===== config.mk =====
export PLATFORM = ihp-sg13g2
export DESIGN_NAME = load_store_unit_flat
export DESIGN_NICKNAME = d
export VERILOG_FILES = /design/src/rtl/load_store_unit_if.sv /design/src/rtl/load_store_unit.sv /design/src/flat_wrapper.sv
export SDC_FILE = /design/constraint.sdc
export NUM_CORES = 1
export LEC_CHECK = 0
export BUFFER_PORTS_ARGS = -buffer_cell sg13g2_buf_2
export CAP_MARGIN = 20
export CORE_AREA = 18 18 246 158
export DETAILED_ROUTE_END_ITERATION = 10
export DIE_AREA = 0 0 264 176
export GPL_TIMING_DRIVEN = 0
export PLACE_DENSITY_LB_ADDON = 0.08
export REMOVE_ABC_BUFFERS = 1
export SLEW_MARGIN = 5
export SYNTH_ARGS = -nofsm -noshare
export SYNTH_HDL_FRONTEND = slang
export SYNTH_SLANG_ARGS = --single-unit

===== constraint.sdc =====
create_clock -name clk -period 3 [get_ports clk]
set_clock_uncertainty 0.1 [all_clocks]
set_input_delay 0.3 -clock clk [delete_from_list [all_inputs] [get_ports clk]]
set_output_delay 0.3 -clock clk [all_outputs]
set_load 0.01 [all_outputs]

===== src/rtl/load_store_unit_if.sv =====
// load_store_unit_if
//
// Bundles the three port groups of the load/store unit:
//   req_*  : execute stage -> unit request channel (valid/ready)
//   mem_*  : unit -> data memory single-cycle access strobes
//   resp_*, exc_* : unit -> writeback response channel (valid/ready)
//
// Handshake rule for both req and resp channels: a transfer happens on a
// rising clk edge where valid and ready are both 1. The sender keeps valid
// and its payload stable until that edge; ready may change freely and has
// no effect while valid is low.
//
// Modports:
//   slave  : the load_store_unit side
//   master : the environment side (execute stage, memory, writeback)
interface load_store_unit_if;
    logic        req_valid;
    logic        req_ready;
    logic        req_is_store;
    logic [2:0]  req_funct3;
    logic [31:0] req_base;
    logic [11:0] req_offset;
    logic [31:0] req_wdata;
    logic [4:0]  req_rd;

    logic        mem_read;
    logic        mem_write;
    logic [31:0] mem_address;
    logic [2:0]  mem_funct3;
    logic [31:0] mem_write_data;
    logic [31:0] mem_read_data;

    logic        resp_valid;
    logic        resp_ready;
    logic        resp_is_load;
    logic [4:0]  resp_rd;
    logic [31:0] resp_data;
    logic        exc_valid;
    logic [3:0]  exc_cause;
    logic [31:0] exc_addr;

    modport slave (
        input  req_valid, req_is_store, req_funct3, req_base, req_offset,
               req_wdata, req_rd, mem_read_data, resp_ready,
        output req_ready, mem_read, mem_write, mem_address, mem_funct3,
               mem_write_data, resp_valid, resp_is_load, resp_rd, resp_data,
               exc_valid, exc_cause, exc_addr
    );

    modport master (
        output req_valid, req_is_store, req_funct3, req_base, req_offset,
               req_wdata, req_rd, mem_read_data, resp_ready,
        input  req_ready, mem_read, mem_write, mem_address, mem_funct3,
               mem_write_data, resp_valid, resp_is_load, resp_rd, resp_data,
               exc_valid, exc_cause, exc_addr
    );
endinterface


===== src/rtl/load_store_unit.sv =====
// load_store_unit
//
// Memory-stage sequencer: accepts one load/store, forms the effective
// address base + sext(offset), checks funct3 legality, alignment and range,
// performs at most one memory access, then returns data, store completion
// or a precise exception.
//
// Ports:
//   clk       : clock, all state changes on rising edge
//   rst       : synchronous active-high reset
//   bus       : load_store_unit_if.slave (req / mem / resp groups)
//   state_dbg : current FSM state (0 IDLE, 1 ISSUE, 2 RESP)
//
// Both req and resp follow valid/ready: transfer on an edge where both are
// high; payload held stable by the sender until then.
module load_store_unit #(
    parameter int unsigned MEM_BYTES = 4096
) (
    input  logic                clk,
    input  logic                rst,
    load_store_unit_if.slave    bus,
    output logic [1:0]          state_dbg
);

    typedef enum logic [1:0] {
        IDLE  = 2'd0,
        ISSUE = 2'd1,
        RESP  = 2'd2
    } state_t;

    state_t state, state_next;

    // latched request / response
    logic        is_store_q;
    logic [2:0]  funct3_q;
    logic [31:0] wdata_q;
    logic [4:0]  rd_q;
    logic [31:0] ea_q;
    logic [31:0] resp_data_q;
    logic        exc_valid_q;
    logic [3:0]  exc_cause_q;
    logic [31:0] exc_addr_q;

    // request checks, evaluated on the live request in IDLE
    logic [31:0] ea;
    logic [32:0] size_m1;
    logic [32:0] last_byte;
    logic        illegal;
    logic        misaligned;
    logic        out_of_range;
    logic        trap;
    logic [3:0]  trap_cause;
    logic [31:0] trap_addr;
    logic        accept;

    assign ea = bus.req_base + {{20{bus.req_offset[11]}}, bus.req_offset};

    always_comb begin
        size_m1    = 33'd0;
        illegal    = 1'b0;
        misaligned = 1'b0;
        trap_cause = 4'd0;
        trap_addr  = ea;

        case (bus.req_funct3[1:0])
            2'd1:    size_m1 = 33'd1;
            2'd2:    size_m1 = 33'd3;
            default: size_m1 = 33'd0;
        endcase

        if (bus.req_is_store)
            illegal = (bus.req_funct3 > 3'd2);
        else
            illegal = (bus.req_funct3 == 3'd3) || (bus.req_funct3 == 3'd6) ||
                      (bus.req_funct3 == 3'd7);

        misaligned = ((bus.req_funct3[1:0] == 2'd1) && ea[0]) ||
                     ((bus.req_funct3[1:0] == 2'd2) && (ea[1:0] != 2'b00));

        // 33-bit sum so an access that wraps past 2^32 is also out of range
        last_byte    = {1'b0, ea} + size_m1;
        out_of_range = (last_byte >= 33'(MEM_BYTES));

        trap = illegal || misaligned || out_of_range;

        if (illegal) begin
            trap_cause = 4'd2;
            trap_addr  = 32'd0;
        end else if (misaligned) begin
            trap_cause = bus.req_is_store ? 4'd6 : 4'd4;
        end else if (out_of_range) begin
            trap_cause = bus.req_is_store ? 4'd7 : 4'd5;
        end
    end

    assign accept = (state == IDLE) && bus.req_valid;

    // FSM state register
    always_ff @(posedge clk) begin
        if (rst)
            state <= IDLE;
        else
            state <= state_next;
    end

    // FSM next state and outputs
    always_comb begin
        state_next         = state;
        bus.req_ready      = 1'b0;
        bus.mem_read       = 1'b0;
        bus.mem_write      = 1'b0;
        bus.mem_address    = 32'd0;
        bus.mem_funct3     = 3'd0;
        bus.mem_write_data = 32'd0;
        bus.resp_valid     = 1'b0;
        bus.resp_is_load   = 1'b0;
        bus.resp_rd        = 5'd0;
        bus.resp_data      = 32'd0;
        bus.exc_valid      = 1'b0;
        bus.exc_cause      = 4'd0;
        bus.exc_addr       = 32'd0;

        case (state)
            IDLE: begin
                bus.req_ready = ~rst;
                if (bus.req_valid)
                    state_next = trap ? RESP : ISSUE;
            end
            ISSUE: begin
                // strobes gated with ~rst so a reset here cancels the access
                bus.mem_read       = ~is_store_q & ~rst;
                bus.mem_write      = is_store_q & ~rst;
                bus.mem_address    = ea_q;
                bus.mem_funct3     = funct3_q;
                bus.mem_write_data = is_store_q ? wdata_q : 32'd0;
                state_next         = RESP;
            end
            RESP: begin
                bus.resp_valid   = 1'b1;
                bus.resp_is_load = ~is_store_q & ~exc_valid_q;
                bus.resp_rd      = (~is_store_q & ~exc_valid_q) ? rd_q : 5'd0;
                bus.resp_data    = resp_data_q;
                bus.exc_valid    = exc_valid_q;
                bus.exc_cause    = exc_cause_q;
                bus.exc_addr     = exc_addr_q;
                if (bus.resp_ready)
                    state_next = IDLE;
            end
            default: state_next = IDLE;
        endcase
    end

    // request latch and load-data capture
    always_ff @(posedge clk) begin
        if (rst) begin
            is_store_q  <= 1'b0;
            funct3_q    <= 3'd0;
            wdata_q     <= 32'd0;
            rd_q        <= 5'd0;
            ea_q        <= 32'd0;
            resp_data_q <= 32'd0;
            exc_valid_q <= 1'b0;
            exc_cause_q <= 4'd0;
            exc_addr_q  <= 32'd0;
        end else if (accept) begin
            is_store_q  <= bus.req_is_store;
            funct3_q    <= bus.req_funct3;
            wdata_q     <= bus.req_wdata;
            rd_q        <= bus.req_rd;
            ea_q        <= ea;
            resp_data_q <= 32'd0;
            exc_valid_q <= trap;
            exc_cause_q <= trap_cause;
            exc_addr_q  <= trap ? trap_addr : 32'd0;
        end else if ((state == ISSUE) && !is_store_q) begin
            resp_data_q <= bus.mem_read_data;
        end
    end

    assign state_dbg = state;

endmodule


===== src/flat_wrapper.sv =====
// flat-port wrapper written by rule: the top's interface ports become plain ports
module load_store_unit_flat 
#(
    parameter int unsigned MEM_BYTES = 4096
)
  (clk, rst, state_dbg, bus_req_valid, bus_req_is_store, bus_req_funct3, bus_req_base, bus_req_offset, bus_req_wdata, bus_req_rd, bus_mem_read_data, bus_resp_ready, bus_req_ready, bus_mem_read, bus_mem_write, bus_mem_address, bus_mem_funct3, bus_mem_write_data, bus_resp_valid, bus_resp_is_load, bus_resp_rd, bus_resp_data, bus_exc_valid, bus_exc_cause, bus_exc_addr);
  load_store_unit_if bus_i ();
  input  logic clk;
  input  logic rst;
  output logic [1:0] state_dbg;
  input wire logic [$bits(bus_i.req_valid)-1:0] bus_req_valid;
  input wire logic [$bits(bus_i.req_is_store)-1:0] bus_req_is_store;
  input wire logic [$bits(bus_i.req_funct3)-1:0] bus_req_funct3;
  input wire logic [$bits(bus_i.req_base)-1:0] bus_req_base;
  input wire logic [$bits(bus_i.req_offset)-1:0] bus_req_offset;
  input wire logic [$bits(bus_i.req_wdata)-1:0] bus_req_wdata;
  input wire logic [$bits(bus_i.req_rd)-1:0] bus_req_rd;
  input wire logic [$bits(bus_i.mem_read_data)-1:0] bus_mem_read_data;
  input wire logic [$bits(bus_i.resp_ready)-1:0] bus_resp_ready;
  output wire logic [$bits(bus_i.req_ready)-1:0] bus_req_ready;
  output wire logic [$bits(bus_i.mem_read)-1:0] bus_mem_read;
  output wire logic [$bits(bus_i.mem_write)-1:0] bus_mem_write;
  output wire logic [$bits(bus_i.mem_address)-1:0] bus_mem_address;
  output wire logic [$bits(bus_i.mem_funct3)-1:0] bus_mem_funct3;
  output wire logic [$bits(bus_i.mem_write_data)-1:0] bus_mem_write_data;
  output wire logic [$bits(bus_i.resp_valid)-1:0] bus_resp_valid;
  output wire logic [$bits(bus_i.resp_is_load)-1:0] bus_resp_is_load;
  output wire logic [$bits(bus_i.resp_rd)-1:0] bus_resp_rd;
  output wire logic [$bits(bus_i.resp_data)-1:0] bus_resp_data;
  output wire logic [$bits(bus_i.exc_valid)-1:0] bus_exc_valid;
  output wire logic [$bits(bus_i.exc_cause)-1:0] bus_exc_cause;
  output wire logic [$bits(bus_i.exc_addr)-1:0] bus_exc_addr;
  assign bus_i.req_valid = bus_req_valid;
  assign bus_i.req_is_store = bus_req_is_store;
  assign bus_i.req_funct3 = bus_req_funct3;
  assign bus_i.req_base = bus_req_base;
  assign bus_i.req_offset = bus_req_offset;
  assign bus_i.req_wdata = bus_req_wdata;
  assign bus_i.req_rd = bus_req_rd;
  assign bus_i.mem_read_data = bus_mem_read_data;
  assign bus_i.resp_ready = bus_resp_ready;
  assign bus_req_ready = bus_i.req_ready;
  assign bus_mem_read = bus_i.mem_read;
  assign bus_mem_write = bus_i.mem_write;
  assign bus_mem_address = bus_i.mem_address;
  assign bus_mem_funct3 = bus_i.mem_funct3;
  assign bus_mem_write_data = bus_i.mem_write_data;
  assign bus_resp_valid = bus_i.resp_valid;
  assign bus_resp_is_load = bus_i.resp_is_load;
  assign bus_resp_rd = bus_i.resp_rd;
  assign bus_resp_data = bus_i.resp_data;
  assign bus_exc_valid = bus_i.exc_valid;
  assign bus_exc_cause = bus_i.exc_cause;
  assign bus_exc_addr = bus_i.exc_addr;
  load_store_unit #(.MEM_BYTES(MEM_BYTES)) u_core (.clk(clk), .rst(rst), .bus(bus_i), .state_dbg(state_dbg));
endmodule

==> results.md, run 1 <==
- YS warnings: 1
- CP Buf/Inv Count: 7
- Synth Flop Type: dfrbpq_1
- Largest net degree at the start of global routing: 17
- Min Tclk post-route: 2.87 ns
- Total CTS buffers: 49
- Hold Path Class: in -> reg
- Worst-path cell chain: buf_2 > buf_1 > buf_2 > inv_1 > buf_2 > buf_2 > or4_1 > a22oi_1 > nand4_1 > nand4_1 > and4_2 > nand4_1 > or4_1 > nor4_2 > nand2b_2 > buf_2 > o21ai_1
- Ratio of cells with drive above 1 in the final layout: 0.188
- Max FO, Critical Path: 8
- # clock sinks: about 140
- Final wirelength: about 48 mm
- Commonest cells post-synth: nand2_1, and2_1, a21oi_1, dfrbpq_1, nor2_1
- CP max-delay cell: or4_1
- Slew headroom: 0.851
- Mapped Avg Cell Area: 13.9 um2
- Post-synthesis instance total: 1215
- Number of diodes: 0
- Critical path class: in -> reg
- Sequential cell area: between 7000 and 8000 um2
- Antenna Nets Post-Route: 0
- Worst-skew pair later-pin latency: between 0.3 and 0.4 ns
- Final period util: 0.957
- CTS Buffer Depth: 3
- Leakage: about 0.66 uW
- Worst Setup SP: bus_req_offset[11]
- Pre-CTS setup slack: -0.857 ns
- RePlAce Congestion: about 0.54
- Tot GR Track Use: 0.135
- Worst Tran Pin Value: roughly 0.37 ns
- Std-Cell Rows: 36
- Post-synth top area share: 0.415
- Root buffer cell: buf_8
- Worst path arrival time: roughly 3 ns
- DP Area: 20100 um2
- Status: finished, violations left
- HP Start: bus_req_funct3[2]
- Final setup slack of the worst path: approximately 0.13 ns
- Ranking of synthesized cells by area: dfrbpq_1, nand2_1, and2_1, a21oi_1, nor2_1
- Crit path largest cell delay: around 0.28 ns
- Fmax: about 350 MHz
- Total of max-cap violations: 0
- First-pass GRT wire length: 72.4 mm
- Via-to-Cell Ratio: about 5.8
- Well Taps: 0
- Vias post-DR: roughly 10000
- Detailed Route Iter0 Violations: 917
- Violated checks: fanout limit
- Final max-slew violation count: 0
- Most common cell in the synthesized netlist: nand2_1
- CTS tree: built
- Core footprint: 31000 um2
- Post-route cell area: roughly 23000 um2
- Power, Total: 5660 uW
- # DRC: 0
- Input/output buffers: about 270
- IO Count: about 270
- Yosys top cell by area: dfrbpq_1
- Setup crit end kind: flop
- Die area: approximately 46000 um2
- Unrepaired setup endpoints after global routing: no
- Delay-heaviest family, CP: simple AND/OR/NAND/NOR gates
- Layout filler cell count: 1456
- Avg WL per Cell: between 20 and 30 um
- Initial antenna violation count: 0
- Post-DP HPWL: approximately 37 mm
- Die height: between 150 and 200 um
- NumNets Final: 1873
- Worst path most repeated cell: buf_2
- Clock slew at reported path FFs: about 0.020 ns
- Final setup vio count: 0
- Fin. Hold Viols: 0
- Reg-to-reg critical path startpoint: u_core.state_dbg[1]$_SDFFE_PP0P_
- Yosys reg bits: 143
- Startpoint class of the critical path: primary input
- Max IR drop VDD: ~5.3 mV
- Cell Pwr Density: 248 nW/um2
- Post-synthesis sequential area ratio: 0.415
- Detailed Routing Iterations Pass 1: 5
- Post-synthesis cell area: ~17000 um2
- Die X: between 200 and 300 um
- Initial Util: 0.545
- Multi-input logic area: 8640 um2
- Overflow after GRT: 0
- Critical Path RT: ~3.1 ns
- Area growth syn-to-layout: 35.0%
- Netlist cell types: 38
- Max-fanout violation count: 1
- Vias in the first global route: around 10000
- Final hold slack: between 0.02 and 0.025 ns
- H-tree depth: 5
-- power breakdown --
group	total, uW	internal, uW	switching, uW
sequential	2730	2700	29.3
clock	2340	1600	741
combinational	597	234	362
-- path summary, 6_finish.rpt --
| kind | to | slack [ns] | depth (start not counted) |
|---|---|---|---|
| max | u_core.exc_addr_q[0]$_SDFFE_PP0P_ | 0.13 | 17 |
| min | u_core.funct3_q[2]$_SDFFE_PP0P_ | 0.02 | 3 |
| max reg2reg | u_core.exc_addr_q[0]$_SDFFE_PP0P_ | 1.06 | 10 |
| min reg2reg | u_core.exc_addr_q[11]$_SDFFE_PP0P_ | 0.18 | 2 |
-- logic make-up after synthesis --
kind of cell,count (synthesis),synth area share
flip-flops,143,0.415
AO/OA/AOI/OAI,251,0.145
multiplexers,6,0.00645
AND/OR/NAND/NOR,629,0.320
buffers and inverters,137,0.0724
XOR/XNOR,47,0.0404
other,2,0.000860
-- worst register-to-register path, stage delays in order (launching register included) --
cell      delay [ns]
dfrbpq_1        0.23
nor2_1          0.07
and2_1          0.09
buf_1           0.13
buf_1           0.18
buf_1           0.17
nor2_1          0.19
buf_1           0.24
buf_1           0.24
nand2_1         0.10
o21ai_1         0.05
-- state kept, by name, summed over array words and instances, names as in the netlist --
name,flops
u_core.funct3_q,3
u_core.exc_valid_q,1
u_core.resp_data_q,32
u_core.rd_q,5
u_core.ea_q,32
u_core.exc_cause_q,3
u_core.exc_addr_q,32
u_core.wdata_q,32
u_core.state_dbg,2
u_core.is_store_q,1
-- repair_timing --
| item | 4_1_cts | 5_1_grt |
|---|---|---|
| hold buffers | 61 | 4 |
| resized for setup | 2 | 2 |
| pin swaps | 2 | 1 |
| setup endpoints to repair | 13 | 11 |
| setup buffers | 5 | 2 |
| hold endpoints to repair | 61 | 4 |
-- layer usage --
layer	GRT usage	routed length (um)	part of all wire	vias up
Metal2	0.333	24900	0.52	4656
Metal1	-	-	-	5095
Metal5	0	132	0.0027	-
Metal3	0.218	21100	0.44	380
Metal4	0.00262	2160	0.045	19
-- through the flow --
step	TNS (ns)	cells	utilization
after CTS	0	1759	0.734
after detailed placement	-11.04	1630	0.649
after floorplan	0	1248	-
after global placement	-61.40	1515	0.622
after global routing	0	1765	0.736
final	0	1765	0.736
-- placed cells by master (no fill, tap or decap), types with 6 or more instances in the layout --
| master | Yosys | final |
|---|---|---|
| a221oi_1 | 14 | 14 |
| dfrbpq_1 | 143 | 143 |
| and2_1 | 163 | 163 |
| inv_1 | 28 | 43 |
| nor3_1 | 19 | 19 |
| or3_1 | 6 | 6 |
| or2_1 | 15 | 15 |
| nand2_1 | 217 | 217 |
| buf_2 | 14 | 271 |
| o21ai_1 | 61 | 61 |
| or4_1 | 7 | 7 |
| xor2_1 | 13 | 13 |
| nor2b_1 | 11 | 11 |
| nor2_1 | 92 | 92 |
| buf_8 | 6 | 33 |
| and3_1 | 7 | 7 |
| buf_16 | 2 | 16 |
| a21oi_1 | 145 | 145 |
| a21o_1 | 12 | 12 |
| nand4_1 | 21 | 21 |
| mux2_1 | 6 | 6 |
| nand2b_1 | 17 | 17 |
| tiehi | 1 | 143 |
| buf_1 | 76 | 117 |
| xnor2_1 | 34 | 34 |
| nand3_1 | 27 | 27 |
| a22oi_1 | 15 | 15 |
| nand3b_1 | 8 | 8 |
| nor4_1 | 7 | 7 |
| dlygate4sd3_1 | 0 | 65 |
-- cell type report --
cell class	count	area share
Tie cell	144	0.0458
Sequential cell	143	0.307
Clock inverter	15	0.00358
Multi-Input combinational cell	933	0.379
Inverter	28	0.00668
Clock buffer	49	0.0660
Timing Repair Buffer	453	0.192
Note: power is estimated with default switching activity, not from simulation.
==> run 2: changes to the inputs <==
--- a/config.mk
+++ b/config.mk
@@ -5,13 +5,14 @@
 export SDC_FILE = /design/constraint.sdc
 export NUM_CORES = 1
 export LEC_CHECK = 0
+export ABC_AREA = 1
 export BUFFER_PORTS_ARGS = -buffer_cell sg13g2_buf_2
 export CAP_MARGIN = 20
-export CORE_AREA = 18 18 246 158
+export CORE_AREA = 18 18 188 191
 export DETAILED_ROUTE_END_ITERATION = 10
-export DIE_AREA = 0 0 264 176
+export DIE_AREA = 0 0 206 209
 export GPL_TIMING_DRIVEN = 0
-export PLACE_DENSITY_LB_ADDON = 0.08
+export PLACE_DENSITY = 0.84
 export REMOVE_ABC_BUFFERS = 1
 export SLEW_MARGIN = 5
 export SYNTH_ARGS = -nofsm -noshare
==> results.md, run 2 <==
- Status: finished, violations left
- Violated checks: fanout limit
- Combinational Power Share: 0.110
- DP Area: 19000 um2
- Yosys reg bits: 143
- Crit path largest cell delay: 0.20 ns
- # clock sinks: 143
- Unrepaired setup endpoints after global routing: no
- Power, Total: around 5700 uW
- CP Buf/Inv Count: 2
- Initial antenna violation count: 0
- Hold depth: 3
- Overflow after GRT: 0
- Avg WL per Cell: 25.1 um
- Reg-to-reg endpoint: u_core.exc_addr_q[6]$_SDFFE_PP0P_
- Sequential power share: 0.483
- CTS tree: built
- HP Start: bus_req_wdata[30]
- Ratio of cells with drive above 1 in the final layout: 0.221
- Switching part of the total: 0.197
- FF-to-FF path depth: 12
- Via-to-Cell Ratio: approximately 5.3
- Largest net degree at the start of global routing: 17
- Total of max-cap violations: 0
- Post-synth top area share: 0.455
- Setup crit end kind: flop
- Worst path most repeated cell: nand2_2
- Tot GR Track Use: 0.131
- Post-synthesis sequential area ratio: 0.455
- Netlist cell types: 29
- Metal2 WL: 23.1 mm
- Max FO, Critical Path: 8
- Detailed Routing Iterations Pass 1: 4
- Most frequent cells in the layout: buf_2, inv_1, nand2_1
- CP max-delay cell: nor3_1
- Well Taps: 0
- Post-synthesis instance total: approximately 1200
- RePlAce Congestion: between 0.5 and 0.6
- IO Count: 269
- YS warnings: 1
- Critical Path RT: 3.15 ns
- Yosys top cell by area: dfrbpq_1
- Mapped Avg Cell Area: 13.2 um2
- Metal4 wire length: 2.97 mm
- Die height: 209 um
- Worst-skew pair later-pin latency: 0.37 ns
- Post-DP HPWL: between 30 and 40 mm
- Most common cell in the synthesized netlist: inv_1
- Final setup slack of the worst path: 0.322 ns
- Final max-slew violation count: 0
- Die X: 206 um
- Clock slew at reported path FFs: 0.03 ns
- Pre-CTS setup slack: -0.00716 ns
- Leakage: approximately 0.62 uW
- Metal3 Routed Length: around 17 mm
- Worst Tran Pin Value: approximately 0.36 ns
- Total CTS buffers: 49
- Delay-heaviest family, CP: simple AND/OR/NAND/NOR gates
- Ranking of synthesized cells by area: dfrbpq_1, nand2_1, o21ai_1, nor2_1, inv_1
- Final setup vio count: 0
- Vias post-DR: about 9200
- # DRC: 0
- Final period util: 0.893
- Number of diodes: 0
- Post-route cell area: 21600 um2
- Commonest cells post-synth: inv_1, nand2_1, dfrbpq_1, nor2_1, o21ai_1
- Detailed Route Iter0 Violations: 636
- Most common cell after layout, fill and taps aside: buf_2
- Min Tclk post-route: between 2 and 3 ns
- Hold endpoint: u_core.wdata_q[30]$_SDFFE_PP0P_
- Stages on worst setup path: 28
- Max-fanout violation count: 1
- Core footprint: about 29000 um2
- Die area: approximately 43000 um2
- H-tree depth: 5
- CTS Buffer Depth: 3
- Layout filler cell count: between 1000 and 1500
- Initial Util: 0.534
- Post-synthesis cell area: around 15000 um2
- Fmax: approximately 370 MHz
- NumNets Final: about 1800
- Final cell count without fillers: between 1500 and 2000
- Input/output buffers: approximately 270
- Max IR drop VDD: around 4.4 mV
- Critical path class: in -> reg
- Synth Flop Type: dfrbpq_1
- Final wirelength: between 40 and 50 mm
- Vias in the first global route: 8985
- Startpoint class of the critical path: primary input
- First-pass GRT wire length: between 60 and 70 mm
- Cell Pwr Density: roughly 260 nW/um2
- Post-Place Cells: around 1600
- Antenna Nets Post-Route: 0
- Internal power: between 4000 and 5000 uW
- Fin. Hold Viols: 0
- Sw Pwr: 1120 uW
- Clk pwr share: 0.407
- Reg-to-reg critical path startpoint: u_core.state_dbg[0]$_SDFFE_PP0P_
- Std-Cell Rows: between 40 and 50
- Hold Path Class: in -> reg
- Root buffer cell: buf_8
- Worst reg-to-reg setup slack: around 0.63 ns
- Post-CTS setup buffer count: 0
- Worst path arrival time: between 2 and 3 ns
- Slew headroom: 0.856
- Area growth syn-to-layout: 40.5%
## run 2: cell types whose count changed after synthesis, sizes merged, moves of 55 or more
cell	previous run	this run
a21oi	149	63
o21ai	61	133
inv	28	186
and2	163	7
nor2b	11	79
buf	109	54
nor2	92	152
## run 2: final cells by class
class | count | area, um2 | area share
Clock buffer | 49 | 1500 | 0.0696
Clock inverter | 15 | 81.6 | 0.00378
Inverter | 186 | 1020 | 0.0470
Multi-Input combinational cell | 779 | 6900 | 0.319
Sequential cell | 143 | 7010 | 0.324
Tie cell | 144 | 1050 | 0.0483
Timing Repair Buffer | 413 | 4060 | 0.188
## run 2: worst register-to-register path, stage by stage, from the launching register on
cell      delay (ns)
dfrbpq_1        0.21
nor3_1          0.32
inv_1           0.11
buf_1           0.17
nor2_1          0.21
buf_1           0.16
buf_1           0.20
inv_2           0.06
buf_1           0.20
buf_1           0.22
nor2_1          0.12
nand3_1         0.12
nand2_2         0.05
## run 2: worst max path at each step
stage	end	start	slack [ns]
after floorplan	u_core.ea_q[0]$_SDFFE_PP0P_	bus_req_valid	-0.57
after global placement	u_core.wdata_q[30]$_SDFFE_PP0P_	bus_req_valid	-2.95
after detailed placement	u_core.exc_addr_q[6]$_SDFFE_PP0P_	bus_req_offset[1]	-0.007
after CTS	u_core.exc_addr_q[4]$_SDFFE_PP0P_	bus_req_offset[1]	0.35
after global routing	u_core.exc_addr_q[6]$_SDFFE_PP0P_	bus_req_offset[1]	0.1
final	u_core.exc_addr_q[6]$_SDFFE_PP0P_	bus_req_offset[1]	0.32
## run 2: metrics by stage
step	utilization	setup TNS, ns	hold slack, ns
detailed placement	0.659	-0.0130	0.179
global placement	0.638	-247.31	0.175
global route	0.750	0	0.00368
floorplan	-	-38.83	0.166
CTS	0.747	0	0.0000701
finish	0.750	0	0.0153
## run 2: layer usage
| metal | part of all wire | track usage |
|---|---|---|
| Metal2 | 0.53 | 0.344 |
| Metal3 | 0.40 | 0.187 |
| Metal4 | 0.068 | 0.0123 |
| Metal5 | 0.000092 | 0 |
## run 2: cell families (layout without fill, tap and decap cells)
family,count (synthesis),after routing,synth area share
buffers and inverters,240,663,0.0951
other,2,144,0.000944
AND/OR/NAND/NOR,528,528,0.282
flip-flops,143,143,0.455
XOR/XNOR,49,49,0.0462
AO/OA/AOI/OAI,202,202,0.120
## run 2: repair_timing
action,CTS,global route
endpoints found under the setup margin,0,0
hold buffers,58,6
endpoints found under the hold margin,58,6
gates resized for setup,0,0
## run 2: power by group through the flow
stage          clock network (uW)  registers (uW)  logic (uW)
2_1_floorplan                   0            2760         355
3_3_place_gp                    0            2760         517
3_5_place_dp                    0            2770         550
4_1_cts                      2310            2750         603
5_1_grt                      2420            2750         690
6_report                     2320            2750         624
==> run 3: changes to the inputs <==
--- a/config.mk
+++ b/config.mk
@@ -7,12 +7,13 @@
 export LEC_CHECK = 0
 export ABC_AREA = 1
 export BUFFER_PORTS_ARGS = -buffer_cell sg13g2_buf_2
-export CAP_MARGIN = 20
-export CORE_AREA = 18 18 188 191
+export CAP_MARGIN = 10
+export CORE_AREA = 18 18 187 190
+export CTS_BUF_LIST = sg13g2_buf_4
 export DETAILED_ROUTE_END_ITERATION = 10
-export DIE_AREA = 0 0 206 209
+export DIE_AREA = 0 0 205 208
 export GPL_TIMING_DRIVEN = 0
-export PLACE_DENSITY = 0.84
+export PLACE_DENSITY = 0.85
 export REMOVE_ABC_BUFFERS = 1
 export SLEW_MARGIN = 5
 export SYNTH_ARGS = -nofsm -noshare
==> results.md, run 3 (same netlist as run 2, synthesis figures left out) <==
- Status: finished, violations left
- Violated checks: fanout limit
- Worst-skew pair later-pin latency: roughly 0.4 ns
- Final setup vio count: 0
- Min Tclk post-route: 2.77 ns
- Initial Util: 0.537
- Unrepaired setup endpoints after global routing: no
- Post-Place Cells: 1599
- NumNets Final: ~1900
- CTS tree: built
- Die height: approximately 210 um
- Avg WL per Cell: about 25 um
- Via-to-Cell Ratio: ~5.4
- Max FO, Critical Path: 8
- Setup crit end kind: flop
- # DRC: 0
- Total of max-cap violations: 0
- Final hold slack: 0.0971 ns
- Worst Tran Pin Value: about 0.42 ns
- Max-fanout violation count: 1
- Hold Path Class: in -> reg
- CP max-delay cell: dlygate4sd3_1
- Vias post-DR: 9411
- Die area: roughly 43000 um2
- Crit path largest cell delay: about 0.37 ns
- Area growth syn-to-layout: 36.7%
- Pre-CTS setup slack: -0.140 ns
- Most common cell after layout, fill and taps aside: buf_2
- Die X: 205 um
- Vias in the first global route: between 8000 and 9000
- Final cell count without fillers: 1743
- Overflow after GRT: 0
- Well Taps: 0
- Tot GR Track Use: 0.133
- Slew headroom: 0.832
- First-pass GRT wire length: 64.0 mm
- Ratio of cells with drive above 1 in the final layout: 0.220
- Number of diodes: 0
- Fmax: between 300 and 400 MHz
- Input/output buffers: around 270
- Setup TNS: 0 ns
- Initial antenna violation count: 0
- Total CTS buffers: between 40 and 50
- CTS Buffer Depth: 3
- Post-DP HPWL: 31.4 mm
- Critical Path RT: between 3 and 4 ns
- IO Count: around 270
- H-tree depth: 5
- Power, Total: between 4000 and 5000 uW
- Worst path most repeated cell: nor2_2
- Detailed Route Iter0 Violations: 566
- Max IR drop VDD: 6.19 mV
- Startpoint class of the critical path: primary input
- Final period util: 0.924
- Detailed Routing Iterations Pass 1: 5
- RePlAce Congestion: 0.522
- Layout filler cell count: about 1400
- Leakage: 0.609 uW
- Fin. Hold Viols: 0
- Root buffer cell: buf_4
- Std-Cell Rows: 45
- Largest net degree at the start of global routing: 17
- Critical path class: in -> reg
- Cell Pwr Density: between 200 and 250 nW/um2
- # clock sinks: about 140
- Core footprint: around 29000 um2
- Most frequent cells in the layout: buf_2, inv_1, nand2_1
- Worst path arrival time: around 3.0 ns
- Clock slew at reported path FFs: around 0.04 ns
- Final setup slack of the worst path: roughly 0.23 ns
- Final max-slew violation count: 0
- Final wirelength: roughly 44 mm
- Antenna Nets Post-Route: 0
## run 3: cell types whose count changed in the layout (fill, tap and decap cells not counted)
cell	before	now
buf_4	0	50
buf_8	33	0
buf_16	16	0
dlygate4sd3_1	64	74
buf_1	82	85
## run 3: worst paths after layout
check                                                   startpoint                                 end  slack, ns  cells past startpoint
worst max-delay path                             bus_req_funct3[1]  u_core.exc_addr_q[11]$_SDFFE_PP0P_       0.23                     27
worst min-delay path                                 bus_req_valid    u_core.state_dbg[0]$_SDFFE_PP0P_        0.1                      4
worst max register to register    u_core.state_dbg[0]$_SDFFE_PP0P_         u_core.rd_q[4]$_SDFFE_PP0P_       0.57                     10
worst min register to register  u_core.exc_addr_q[26]$_SDFFE_PP0P_  u_core.exc_addr_q[26]$_SDFFE_PP0P_       0.19                      2
## run 3: routing by layer
layer / routed length [um] / vias to the layer above / track usage
Metal1: - / 4689 / -
Metal4: 3610 / 2 / 0.0164
Metal2: 23200 / 4252 / 0.363
Metal3: 16800 / 468 / 0.179
Metal5: 50 / - / 0
## run 3: power by group
group	internal, uW	switching (uW)
clock network	612	563
logic	258	371
registers	2710	26.2
## run 3: repair_timing
action	4_1_cts	5_1_grt
setup buffers	0	7
resized for setup	0	2
endpoints found under the setup margin	0	8
hold buffers	74	0
endpoints found under the hold margin	74	0
## run 3: final cells by class
type                    count  area [um2]  area share
flip-flops and latches    143        7010       0.333
clock buffers              49         711      0.0338
clock inverters            15        81.6     0.00388
tie cells                 144        1050      0.0497
multi-input cells         779        6900       0.328
repair buffers            427        4260       0.203
inverters                 186        1020      0.0483
## run 3: critical path: cells and delay by family
family          cells  cell delay, ns
buf+inv             5            0.70
simple gates       21            1.82
compound gates      1            0.14
## run 3: through the flow
stage | instance area, um2 | util
2_1_floorplan | 16000 | -
5_1_grt | 21000 | 0.734
4_1_cts | 21000 | 0.732
3_5_place_dp | 19000 | 0.662
6_report | 21000 | 0.734
3_3_place_gp | 18400 | 0.642
